## config.mk

```make
export PLATFORM = asap7
export DESIGN_NAME = mem_port_arbiter
export DESIGN_NICKNAME = d
export VERILOG_FILES = /design/src/rtl/mem_port_arbiter.sv
export SDC_FILE = /design/constraint.sdc
export NUM_CORES = 1
export LEC_CHECK = 0
export BUFFER_PORTS_ARGS = -buffer_cell BUFx2_ASAP7_75t_R
export CAP_MARGIN = 25
export CELL_PAD_IN_SITES_DETAIL_PLACEMENT = 1
export CELL_PAD_IN_SITES_GLOBAL_PLACEMENT = 2
export CORE_MARGIN = 1
export CORE_UTILIZATION = 28
export CORNER = WC
export DETAILED_ROUTE_END_ITERATION = 7
export GPL_TIMING_DRIVEN = 1
export PLACE_DENSITY = 0.95
export SLEW_MARGIN = 20
export SYNTH_ARGS = -nofsm -noshare
export SYNTH_HDL_FRONTEND = slang
export SYNTH_SLANG_ARGS = --single-unit
```

## constraint.sdc

```tcl
# times in ps, capacitances in fF
create_clock -name clk -period 860 [get_ports clk]
set_clock_uncertainty 5 [all_clocks]
set_input_delay 129 -clock clk [delete_from_list [all_inputs] [get_ports clk]]
set_output_delay 129 -clock clk [all_outputs]
set_load 5 [all_outputs]
```

## src/rtl/mem_port_arbiter.sv

```systemverilog
// Shares one single-ported synchronous memory between a fetch and a load/store requester.
// Data wins by default; fetch is forced through after MAX_DATA_STREAK consecutive data grants.
module mem_port_arbiter #(
  parameter int unsigned AW              = 32,
  parameter int unsigned DW              = 32,
  parameter int unsigned READ_LAT        = 1,
  parameter int unsigned MAX_DATA_STREAK = 4
) (
  input  logic          clk,
  input  logic          reset,
  input  logic          if_req,
  input  logic [AW-1:0] if_addr,
  output logic          if_gnt,
  output logic          if_rvalid,
  output logic [DW-1:0] if_rdata,
  input  logic          d_req,
  input  logic [3:0]    d_we,
  input  logic [AW-1:0] d_addr,
  input  logic [DW-1:0] d_wdata,
  output logic          d_gnt,
  output logic          d_rvalid,
  output logic [DW-1:0] d_rdata,
  output logic          mem_en,
  output logic [3:0]    mem_we,
  output logic [AW-1:0] mem_addr,
  output logic [DW-1:0] mem_wdata,
  input  logic [DW-1:0] mem_rdata,
  output logic          core_stall
);

  localparam logic [3:0] STREAK_MAX = 4'(MAX_DATA_STREAK);

  typedef enum logic {
    OWN_FETCH = 1'b0,
    OWN_DATA  = 1'b1
  } owner_e;

  typedef struct packed {
    logic   valid;
    owner_e owner;
  } tag_t;

  logic [3:0]    streak;
  tag_t          tag_q [READ_LAT];
  tag_t          tag_in;
  tag_t          tag_last;
  logic [DW-1:0] if_hold;
  logic [DW-1:0] d_hold;

  // Grants are suppressed during reset so every output reads as 0.
  always_comb begin
    if_gnt = 1'b0;
    d_gnt  = 1'b0;
    if (!reset) begin
      if (if_req && (!d_req || streak == STREAK_MAX)) begin
        if_gnt = 1'b1;
      end else if (d_req) begin
        d_gnt = 1'b1;
      end
    end
  end

  always_comb begin
    mem_en     = if_gnt | d_gnt;
    mem_we     = d_gnt ? d_we : '0;
    mem_wdata  = d_gnt ? d_wdata : '0;
    mem_addr   = '0;
    if (if_gnt) begin
      mem_addr = if_addr;
    end else if (d_gnt) begin
      mem_addr = d_addr;
    end
    core_stall = ~reset & ((if_req & ~if_gnt) | (d_req & ~d_gnt));
  end

  always_ff @(posedge clk) begin
    if (reset) begin
      streak <= '0;
    end else if (!if_req || if_gnt) begin
      streak <= '0;
    end else if (d_gnt && streak != STREAK_MAX) begin
      streak <= streak + 4'd1;
    end
  end

  always_comb begin
    tag_in.valid = if_gnt | (d_gnt & (d_we == 4'b0000));
    tag_in.owner = if_gnt ? OWN_FETCH : OWN_DATA;
  end

  always_ff @(posedge clk) begin
    if (reset) begin
      for (int unsigned i = 0; i < READ_LAT; i++) begin
        tag_q[i] <= '0;
      end
    end else begin
      tag_q[0] <= tag_in;
      for (int unsigned i = 1; i < READ_LAT; i++) begin
        tag_q[i] <= tag_q[i-1];
      end
    end
  end

  assign tag_last = tag_q[READ_LAT-1];

  // Owner sees memory data live on its rvalid cycle; otherwise its last word is replayed.
  always_comb begin
    if_rvalid = ~reset & tag_last.valid & (tag_last.owner == OWN_FETCH);
    d_rvalid  = ~reset & tag_last.valid & (tag_last.owner == OWN_DATA);
    if_rdata  = '0;
    d_rdata   = '0;
    if (!reset) begin
      if_rdata = if_rvalid ? mem_rdata : if_hold;
      d_rdata  = d_rvalid ? mem_rdata : d_hold;
    end
  end

  always_ff @(posedge clk) begin
    if (reset) begin
      if_hold <= '0;
      d_hold  <= '0;
    end else begin
      if (if_rvalid) begin
        if_hold <= mem_rdata;
      end
      if (d_rvalid) begin
        d_hold <= mem_rdata;
      end
    end
  end

endmodule

```

# Word level (Yosys, flattened, before mapping)
# Memory sizes are Yosys's and may differ from the RTL's.
# Index checks and enable logic that the tools add are counted.
[word_totals]
regBits = 68
latch_bits = 0
ramBits = 2
romBits = 0
memories = 1
[memory_table]
columns = ["name", "words", "word_bits", "rd", "rd_ports_with_merged_regs", "wr", "line", "rtl"]
rows = [
  ["tag_q", 1, 2, 1, 0, 1, "44", "tag_t tag_q [READ_LAT];"],
]
[classes]
add_sub_neg = 1
mul = 0
div = 0
n_lt_le_gt_ge = 0
eq_ne = 2
n_shift = 0
n_mux = 19
bitwise_logic = 14
reduce_logical = 9
[ops]
columns = ["op", "count"]
rows = [
  ["2-to-1 mux 32 bit", 7],
  ["2-to-1 mux 1 bit", 10],
  ["bitwise AND 1 bit", 7],
  ["adder 4 x 1 -> 4 bit, second input constant", 1],
  ["equality test 4 x 3 -> 1 bit, second input constant", 1],
  ["zero test 4 bit", 1],
  ["2-to-1 mux 4 bit", 1],
  ["inequality test 4 x 3 -> 1 bit, second input constant", 1],
  ["inverter 1 bit", 4],
  ["OR reduction 2 bit", 2],
  ["bitwise OR 1 bit", 3],
  ["logical AND 1 bit", 2],
  ["zero test 1 bit", 2],
  ["logical OR 1 bit", 2],
  ["2-to-1 mux 2 bit", 1],
]

# Longest topological paths before layout
# Gate-level depths: netlist (run 1).
[logic_depth]
depth_word = 9
depth_mapped = 6

# Worst setup path before layout (run 1)
# Ideal clock, no wire load.
[synth_path]
kind = "input-to-output"
start = "in reset"
end = "out if_rdata[15]"
arrival_time_ps = 361.3
required_ps = 726.0
path_slack_ps = 364.7
path_stages = 6
cell_sequence = "BUFx3 OR3x1 BUFx3 BUFx6f OAI21x1 OA21x2"
[synth_via]
elab_chain_cells = 5
[synth_lines]
columns = ["item", "line", "rtl"]
rows = [
  ["start: declaration", "10", "input logic reset,"],
  ["inverter 1 bit", "108", "if_rvalid = ~reset & tag_last.valid & (tag_last.owner == OWN_FETCH);"],
  ["bitwise AND 1 bit (2 in a row)", "108", ""],
  ["2-to-1 mux 32 bit", "113", "if_rdata = if_rvalid ? mem_rdata : if_hold;"],
  ["2-to-1 mux 32 bit (*)", "112", "if (!reset) begin"],
  ["end: declaration", "15", "output logic [DW-1:0] if_rdata,"],
]
# Mark *: on every way between the ends. The rest lies on a longest branch, timed or not.

# Worst setup path in the final report (run 1)
[layout_path]
start = "reg streak[0]"
end = "out mem_we[3]"
[layout_via]
elab_chain_cells = 6
[layout_lines]
columns = ["item", "line", "rtl"]
rows = [
  ["start: declaration", "43", "logic [3:0] streak;"],
  ["start signal: assignment", "82", "streak <= streak + 4'd1;"],
  ["equality test 4 x 3 -> 1 bit", "55", "if (if_req && (!d_req || streak == STREAK_MAX)) begin"],
  ["logical OR 1 bit", "55", ""],
  ["logical AND 1 bit", "55", ""],
  ["2-to-1 mux 1 bit", "55", ""],
  ["2-to-1 mux 1 bit", "54", "if (!reset) begin"],
  ["2-to-1 mux 4 bit", "65", "mem_we = d_gnt ? d_we : '0;"],
  ["end: declaration", "24", "output logic [3:0] mem_we,"],
]
# Every way passes these cells.

==> results of run 1 <==
cell type report:
class,instances,area (µm²)
well taps,102,2.974
multi-input cells,283,30.20
flip-flops and latches,70,20.41
fillers,1238,115.0
clock buffers,15,2.347
inverters,8,0.4082
clock inverters,1,0.1166
repair buffers,289,21.87
path summary, 6_finish.rpt:
path                                   start          end  slack (ps)  depth (start not counted)
worst max-delay path               streak[0]    mem_we[3]         183                          7
worst min-delay path            mem_rdata[9]    d_hold[9]          67                          2
worst max register to register     streak[1]  tag_q[0][0]         500                          4
worst min register to register   if_hold[26]  if_hold[26]          90                          2
cell families after synthesis:
family                 synth area share, %
buffers and inverters                9.302
XOR/XNOR                            0.5749
flip-flops                           36.58
AO/OA/AOI/OAI                        32.17
AND/OR/NAND/NOR                      21.37
power breakdown:
part	leakage, nW	switching (mW)	internal [mW]	total [mW]
sequential	183	0.00144	0.0802	0.0818
clock	46.7	0.0279	0.0424	0.0703
combinational	1010	0.0284	0.0241	0.0536
total	1240	0.0578	0.147	0.206
cell usage in the layout, fill, tap and decap left out, types with 2 or more instances in the layout:
| cell type | n |
|---|---|
| AND3x1 | 67 |
| NAND2x1 | 2 |
| BUFx24 | 2 |
| BUFx4f | 3 |
| DFFHQNx1 | 70 |
| AND2x4 | 29 |
| INVx2 | 2 |
| OAI21x1 | 65 |
| BUFx6f | 3 |
| AND2x2 | 11 |
| OR3x1 | 4 |
| BUFx10 | 2 |
| BUFx2 | 281 |
| XOR2x2 | 2 |
| BUFx4 | 10 |
| OA21x2 | 97 |
| INVx1 | 5 |
stage by stage:
| step | cell area (µm²) | cells | worst slack (ps) | util [%] | hold WS [ps] |
|---|---|---|---|---|---|
| after global placement | 74.96 | 748 | 194.6 | 38.77 | 89.54 |
| after detailed placement | 74.96 | 748 | 185.7 | 38.77 | 91.24 |
| after CTS | 77.42 | 764 | 136.7 | 40.05 | 64.36 |
| after global routing | 78.32 | 768 | 155.8 | 40.51 | 58.39 |
| final | 78.32 | 768 | 182.6 | 40.51 | 67.39 |
| after floorplan | 55.80 | 405 | 364.7 | - | 103.0 |
state kept, by name (all words and copies together) (netlist names):
name	flops
streak	4
d_hold	32
if_hold	32
tag_q	2
per-layer routing:
| layer | vias to the layer above | share of wire, % | global-route usage [%] |
|---|---|---|---|
| M7 | - | 0 | 0 |
| M6 | 0 | 0 | 0 |
| M5 | 0 | 7.9 | 3.658 |
| M4 | 142 | 16 | 6.225 |
| M3 | 397 | 42 | 14.46 |
| M2 | 2529 | 34 | 15.79 |
| M1 | 1923 | - | - |
==> out/qor.csv, run 1 <==
metric,value,unit
run status,"finished, final reports clean",
Layout Area Growth over Synthesis,40.37,%
Max Freq,1.476,GHz
Peak supply drop,0.0007416,V
pwr/cell area,2626,mW/mm²
number of antenna cells inserted,0,
Worst setup SP type,register,
library cell contributing the largest single delay on the critical path,DFFHQNx1,
cell type group with the largest total delay on the critical path,buffers and inverters,
root buffer selected by CTS,BUFx4,
highest net fanout along the worst path,15,
final setup violation count,0,
Synth cell types,23,
CTS Sinks,70,
arrival time of the worst setup path,543,ps
count of boundary I/O pins,274,
number of nets with antenna violations after detailed routing,0,
WL per Instance,2.297,µm
cell leakage power,1241,nW
leftover overflow at the end of global routing,0,
width of the chip,16.12,µm
detailed placement HPWL,1436,µm
top-count cell post-synth,OA21x2,
Syn Std Cell Area,55.80,µm²
"Primary FF master, synth",DFFHQNx1,
Yosys warning total,1,
routed length on M3,738,µm
setup repair after global routing missed its margin,no,
number of buffers and inverters on the critical path,4,
count of input and output buffers,273,
final number of hold-violating endpoints,0,
sequential element share of the synthesized area,36.58,%
ordered list of cells on the worst path,INVx2 > OR3x1 > OA211x2 > BUFx6f > BUFx10 > AND2x2 > BUFx2,
setup TNS,0,ps
top post-synthesis cells by count,"OA21x2, DFFHQNx1, AND3x1",
overall die area,259.7,µm²
CP max stage delay,120,ps
maximum level of the CTS H-tree,3,
transition time of the tightest slew-check pin,207.6,ps
pin count of the biggest net entering global routing,49,
clock transition at the registers of the reported paths,37,ps
slew margin rel.,35.12,%
DR pass1 iterations,2,
Final GP Congestion,0.5840,
detailed-route wire length,1764,µm
wire length of the first global-routing pass,2700,µm
share of final-layout standard cells stronger than drive strength 1,67.72,%
Routed M4 length,277,µm
detailed-route via count,4991,
NumNets Final,797,
Post-Synthesis Cells,405,
number of hold buffers added after CTS,0,
"FFs w/ async S/R, synth",0,%
std cell rows,51,
clock latency of the later-clocked register in the worst-skew pair,92,ps
path class of the lowest-slack min-delay path,in -> reg,
number of resized instances in the post-cts repair step,0,
Power Total,0.2057,mW
final clock period utilization by the worst path,78.77,%
fin. max-slew vios,0,
Setup crit end kind,output pin,
"flops & latches, synth",70,
TritonCTS clock tree,done,
area of the core,193.3,µm²
max cap viols,0,
y dimension of the die,16.12,µm
area share of the leading cell type in the synthesized netlist,36.58,%
DRT iter0 DRCs,83,
CP required,726,ps
clock buffer count from CTS,9,
class of the most critical setup path,reg -> out,
# DRC,0,
"Avg Cell Area, Syn",0.1378,µm²
effective utilization at floorplan,28.86,%
post-layout min period,677.4,ps
leading cell types by total area after synthesis,"DFFHQNx1, OA21x2, OAI21x1",
net count of the mapped netlist,541,
most area-hungry cell type in the Yosys netlist,DFFHQNx1,
CTS max path bufs,2,
global-route usage over all layers,8.095,%
sum of routed wire segments on M2,608,µm
"Setup Fix Bufs, Post-CTS",0,
number of global-route vias before repair,5097,
ratio of routed vias to standard cells,6.499,
No activity file was read; power rests on OpenSTA's default activity.
==> inputs of run 2 (changes only) <==
--- a/config.mk
+++ b/config.mk
@@ -10,11 +10,11 @@
 export CELL_PAD_IN_SITES_DETAIL_PLACEMENT = 1
 export CELL_PAD_IN_SITES_GLOBAL_PLACEMENT = 2
 export CORE_MARGIN = 1
-export CORE_UTILIZATION = 28
+export CORE_UTILIZATION = 26
 export CORNER = WC
 export DETAILED_ROUTE_END_ITERATION = 7
 export GPL_TIMING_DRIVEN = 1
-export PLACE_DENSITY = 0.95
+export PLACE_DENSITY = 0.92
 export SLEW_MARGIN = 20
 export SYNTH_ARGS = -nofsm -noshare
 export SYNTH_HDL_FRONTEND = slang
==> constraint.sdc (replaced) <==
# times in ps, capacitances in fF
create_clock -name clk -period 700 [get_ports clk]
set_clock_uncertainty 5 [all_clocks]
set_input_delay 105 -clock clk [delete_from_list [all_inputs] [get_ports clk]]
set_output_delay 105 -clock clk [all_outputs]
set_load 5 [all_outputs]
==> run 2 against run 1 <==
Net effect: combinational power grew 22%; design area shrank 0.80%; critical path type unchanged; flip-flop and latch count is the same; critical path depth shrank 1; total power grew 19%; sequential share of layout area grew 0.21 points; clock power grew 12%; largest cell class unchanged; count of clock-buffer cells in the layout grew 1.
==> out/qor.csv, run 2 (synthesized netlist as in run 1, its figures left out) <==
metric,value,unit
run status,"finished, final reports clean",
# DRC,0,
clock latency of the later-clocked register in the worst-skew pair,92,ps
detailed placement HPWL,1410,µm
pin count of the biggest net entering global routing,65,
leftover overflow at the end of global routing,0,
cell leakage power,1223,nW
final core utilization,37.24,%
"Setup Fix Bufs, Post-CTS",0,
NumNets Final,791,
global-route usage over all layers,7.488,%
final clock period utilization by the worst path,93.11,%
TritonCTS clock tree,done,
Max Freq,1.534,GHz
Layout Area Growth over Synthesis,39.25,%
Pint,0.1739,mW
std cell rows,53,
number of global-route vias before repair,5071,
Sw Pwr,0.06941,mW
Final GP Congestion,0.5996,
post-layout min period,651.8,ps
CP required,590,ps
CTS max path bufs,2,
slew margin rel.,22.01,%
WL per Instance,2.269,µm
Peak supply drop,0.0009873,V
class of the most critical setup path,reg -> out,
share of final-layout standard cells stronger than drive strength 1,67.42,%
library cell contributing the largest single delay on the critical path,DFFHQNx1,
overall die area,277.2,µm²
final setup violation count,0,
fraction of power spent switching nets,28.39,%
path class of the lowest-slack min-delay path,in -> reg,
CTS Sinks,70,
Logic pwr share,26.8,%
detailed-route via count,4994,
flop-to-flop setup slack,338,ps
number of antenna cells inserted,0,
area of the core,208.6,µm²
max cap viols,0,
count of input and output buffers,273,
maximum level of the CTS H-tree,3,
transition time of the tightest slew-check pin,249.6,ps
largest registers,"d_hold: 32 flops, if_hold: 32 flops, streak: 4 flops",
clock share of power,32.1,%
count of boundary I/O pins,274,
width of the chip,16.65,µm
DR pass1 iterations,3,
fill cell total of the finished layout,1297,
detailed-route wire length,1738,µm
effective utilization at floorplan,26.74,%
cell type group with the largest total delay on the critical path,buffers and inverters,
number of nets with antenna violations after detailed routing,0,
arrival time of the worst setup path,542,ps
wire length of the first global-routing pass,2682,µm
Worst setup SP type,register,
number of buffers and inverters on the critical path,3,
number of resized instances in the post-cts repair step,0,
sequential share of power,41.1,%
highest net fanout along the worst path,19,
setup TNS,0,ps
CP max stage delay,120,ps
fin. max-slew vios,0,
DRT iter0 DRCs,73,
final number of hold-violating endpoints,0,
multi-input gate area in the final layout,30.20,µm²
ratio of routed vias to standard cells,6.520,
area taken by flip-flops and latches,20.41,µm²
"leading cell types in the layout, fill and taps excluded","BUFx2, OA21x2, DFFHQNx1",
y dimension of the die,16.65,µm
number of hold buffers added after CTS,0,
"most common cell after layout, fill and taps aside",BUFx2,
setup repair after global routing missed its margin,no,
Setup crit end kind,output pin,
pwr/cell area,3147,mW/mm²
clock transition at the registers of the reported paths,34,ps
root buffer selected by CTS,BUFx4,
ordered list of cells on the worst path,INVx2 > OR3x1 > OA211x2 > BUFx6f > AND2x4 > BUFx2,
clock buffer count from CTS,9,
[run 2: cell types whose count changed in the layout (fill, tap and decap cells not counted)]
cell / before / now
BUFx12: 1 / 0
BUFx16f: 1 / 2
BUFx2: 281 / 276
BUFx24: 2 / 1
BUFx5: 0 / 2
BUFx6f: 3 / 2
INVx6: 1 / 0
[run 2: final cells by class]
class	instances	area share, %
timing repair buffer	283	27.55
multi-input combinational	283	38.86
clock buffer	16	2.815
sequential	70	26.27
inverter	8	0.5254
tap	106	3.978
[run 2: stage by stage]
stage	power, mW	std cells	hold slack (ps)	worst slack (ps)	instance area [µm²]
after floorplan	0.1479	405	103.0	252.7	55.80
after global placement	0.1682	748	89.67	161.9	74.87
after detailed placement	0.1690	748	91.54	153.5	74.87
after CTS	0.2458	764	27.55	46.91	77.06
after global routing	0.2518	766	25.65	26.68	77.70
final	0.2445	766	31.27	48.22	77.70
[run 2: routing by layer]
metal,vias up,global-route usage (%),wire length [µm]
M1,1911,-,-
M2,2545,14.19,595
M3,385,13.32,740
M4,153,5.563,255
M5,0,4.163,147
M6,0,0,0
M7,-,0,0
[run 2: power by group through the flow]
stage	Combinational, mW	Sequential (mW)	Clock [mW]
finish	0.0655	0.101	0.0785
global route	0.0679	0.101	0.0833
floorplan	0.0439	0.104	0
detailed placement	0.0648	0.104	0
CTS	0.0650	0.101	0.0803
global placement	0.0641	0.104	0
[run 2: final timing paths]
| check | from | to | cells after the start |
|---|---|---|---|
| setup / recovery | streak[0] | mem_wdata[2] | 6 |
| hold / removal | reset | tag_q[0][1] | 2 |
| setup reg to reg | streak[1] | tag_q[0][0] | 4 |
| hold reg to reg | if_hold[6] | if_hold[6] | 2 |
[run 2: worst register-to-register path, stage delays in order (launching register included)]
cell,delay (ps)
DFFHQNx1,109
AND2x2,51
AO31x2,80
NAND2x1,56
AND2x2,41
==> inputs of run 3 (changes only) <==
--- a/config.mk
+++ b/config.mk
@@ -5,6 +5,7 @@
 export SDC_FILE = /design/constraint.sdc
 export NUM_CORES = 1
 export LEC_CHECK = 0
+export ABC_AREA = 0
 export BUFFER_PORTS_ARGS = -buffer_cell BUFx2_ASAP7_75t_R
 export CAP_MARGIN = 25
 export CELL_PAD_IN_SITES_DETAIL_PLACEMENT = 1
@@ -12,9 +13,10 @@
 export CORE_MARGIN = 1
 export CORE_UTILIZATION = 26
 export CORNER = WC
+export CTS_CLUSTER_DIAMETER = 40
 export DETAILED_ROUTE_END_ITERATION = 7
 export GPL_TIMING_DRIVEN = 1
-export PLACE_DENSITY = 0.92
+export PLACE_DENSITY = 0.79
 export SLEW_MARGIN = 20
 export SYNTH_ARGS = -nofsm -noshare
 export SYNTH_HDL_FRONTEND = slang
==> run 3 against run 2 <==
Net effect: register-to-register slack got worse by 8 ps; total power fell by 2.3%; cell count rose by 0.13%; flip-flop and latch count did not move; largest power group unchanged.
==> out/qor.csv, run 3 (synthesized netlist as in run 1, its figures left out) <==
metric,value,unit
DR pass1 iterations,4,
CTS Sinks,70,
number of nets with antenna violations after detailed routing,0,
Worst setup SP type,register,
share of final-layout standard cells stronger than drive strength 1,67.47,%
Max Freq,1.551,GHz
maximum level of the CTS H-tree,3,
Reg2Reg Capture Point,if_hold[30],
transition time of the tightest slew-check pin,243.3,ps
count of boundary I/O pins,274,
pin count of the biggest net entering global routing,66,
detailed-route wire length,1767,µm
final clock period utilization by the worst path,92.11,%
y dimension of the die,16.65,µm
arrival time of the worst setup path,535,ps
wire length of the first global-routing pass,2672,µm
setup TNS,0,ps
Peak supply drop,0.0009908,V
"Setup Fix Bufs, Post-CTS",0,
CP required,590,ps
CTS max path bufs,2,
number of resized instances in the post-cts repair step,0,
worst hold path depth,2,
slew margin rel.,23.98,%
Final GP Congestion,0.5734,
ratio of routed vias to standard cells,6.459,
TritonCTS clock tree,done,
fin. max-slew vios,0,
number of antenna cells inserted,0,
NumNets Final,792,
number of global-route vias before repair,4947,
Layout Area Growth over Synthesis,38.83,%
final setup violation count,0,
flop-to-flop setup slack,330,ps
leftover overflow at the end of global routing,0,
std cell rows,53,
max cap viols,0,
global-route usage over all layers,7.519,%
path class of the lowest-slack min-delay path,in -> reg,
final number of hold-violating endpoints,0,
DRT iter0 DRCs,54,
cell leakage power,1217,nW
terminating pin of the worst hold path,tag_q[0][1],
class of the most critical setup path,reg -> out,
final setup margin,55.26,ps
Setup crit end kind,output pin,
WL per Instance,2.304,µm
pwr/cell area,3084,mW/mm²
Post-Place Setup Slack,156.8,ps
effective utilization at floorplan,26.74,%
root buffer selected by CTS,BUFx4,
number of hold buffers added after CTS,0,
highest net fanout along the worst path,24,
detailed placement HPWL,1418,µm
clock buffer count from CTS,9,
"leading cell types in the layout, fill and taps excluded","BUFx2, OA21x2, DFFHQNx1",
post-layout min period,644.7,ps
clock transition at the registers of the reported paths,32,ps
largest registers,"d_hold: 32 flops, if_hold: 32 flops, streak: 4 flops",
CP max stage delay,120,ps
critical hold path startpoint,reset,
clock latency of the later-clocked register in the worst-skew pair,90,ps
startpoint of the worst register-to-register path,tag_q[0][0],
Power Total,0.2389,mW
cell type group with the largest total delay on the critical path,buffers and inverters,
"most common cell after layout, fill and taps aside",BUFx2,
# DRC,0,
width of the chip,16.65,µm
area of the core,208.6,µm²
fill cell total of the finished layout,1299,
ordered list of cells on the worst path,INVx2 > OR3x1 > OA211x2 > BUFx6f > AND2x4 > BUFx2,
library cell contributing the largest single delay on the critical path,DFFHQNx1,
detailed-route via count,4954,
overall die area,277.2,µm²
setup repair after global routing missed its margin,no,
count of input and output buffers,273,
cell depth of the worst flop-to-flop path,5,
number of buffers and inverters on the critical path,3,
run status,"finished, final reports clean",
[run 3: how the worst max path moves through the flow]
stage	from	end	slack [ps]	depth (start not counted)
6_report	streak[0]	mem_wdata[5]	55	6
5_1_grt	streak[0]	mem_wdata[5]	35	6
4_1_cts	streak[0]	mem_wdata[3]	52	6
3_5_place_dp	reset	if_rdata[9]	157	6
3_3_place_gp	reset	if_rdata[5]	164	6
2_1_floorplan	reset	if_rdata[15]	253	6
[run 3: power breakdown]
group | switching [mW] | internal (mW) | total [mW]
Combinational | 0.0350 | 0.0295 | 0.0654
Sequential | 0.00173 | 0.0986 | 0.101
Clock | 0.0323 | 0.0406 | 0.0729
[run 3: cell type report]
cell class | count | area (µm²) | share of cell area [%]
tap | 106 | 3.091 | 3.990
inverter | 8 | 0.4082 | 0.5270
timing repair buffer | 284 | 21.35 | 27.56
clock inverter | 1 | 0.07290 | 0.09411
clock buffer | 15 | 1.939 | 2.503
multi-input combinational | 283 | 30.20 | 38.98
sequential | 70 | 20.41 | 26.35
[run 3: worst reg2reg max path, stage by stage, from the launching register on]
cell and delay (ps):
DFFHQNx1 84, INVx1 16, OR3x1 78, BUFx6f 66, OAI21x1 60, OA21x2 42
[run 3: routing by layer]
layer | vias up | wire length, µm | global-route usage [%]
M7 | - | 0 | 0
M6 | 0 | 0 | 0
M5 | 0 | 122 | 3.365
M4 | 139 | 279 | 6.096
M3 | 386 | 694 | 12.51
M2 | 2516 | 671 | 15.54
M1 | 1913 | - | -
[run 3: through the flow]
step	util, %	cells	area [µm²]	hold WS, ps
final	37.13	767	77.46	34.27
after global routing	37.13	767	77.46	28.26
after CTS	36.88	765	76.94	29.80
after detailed placement	35.91	749	74.93	90.71
after global placement	35.91	749	74.93	89.64
after floorplan	-	405	55.80	103.0
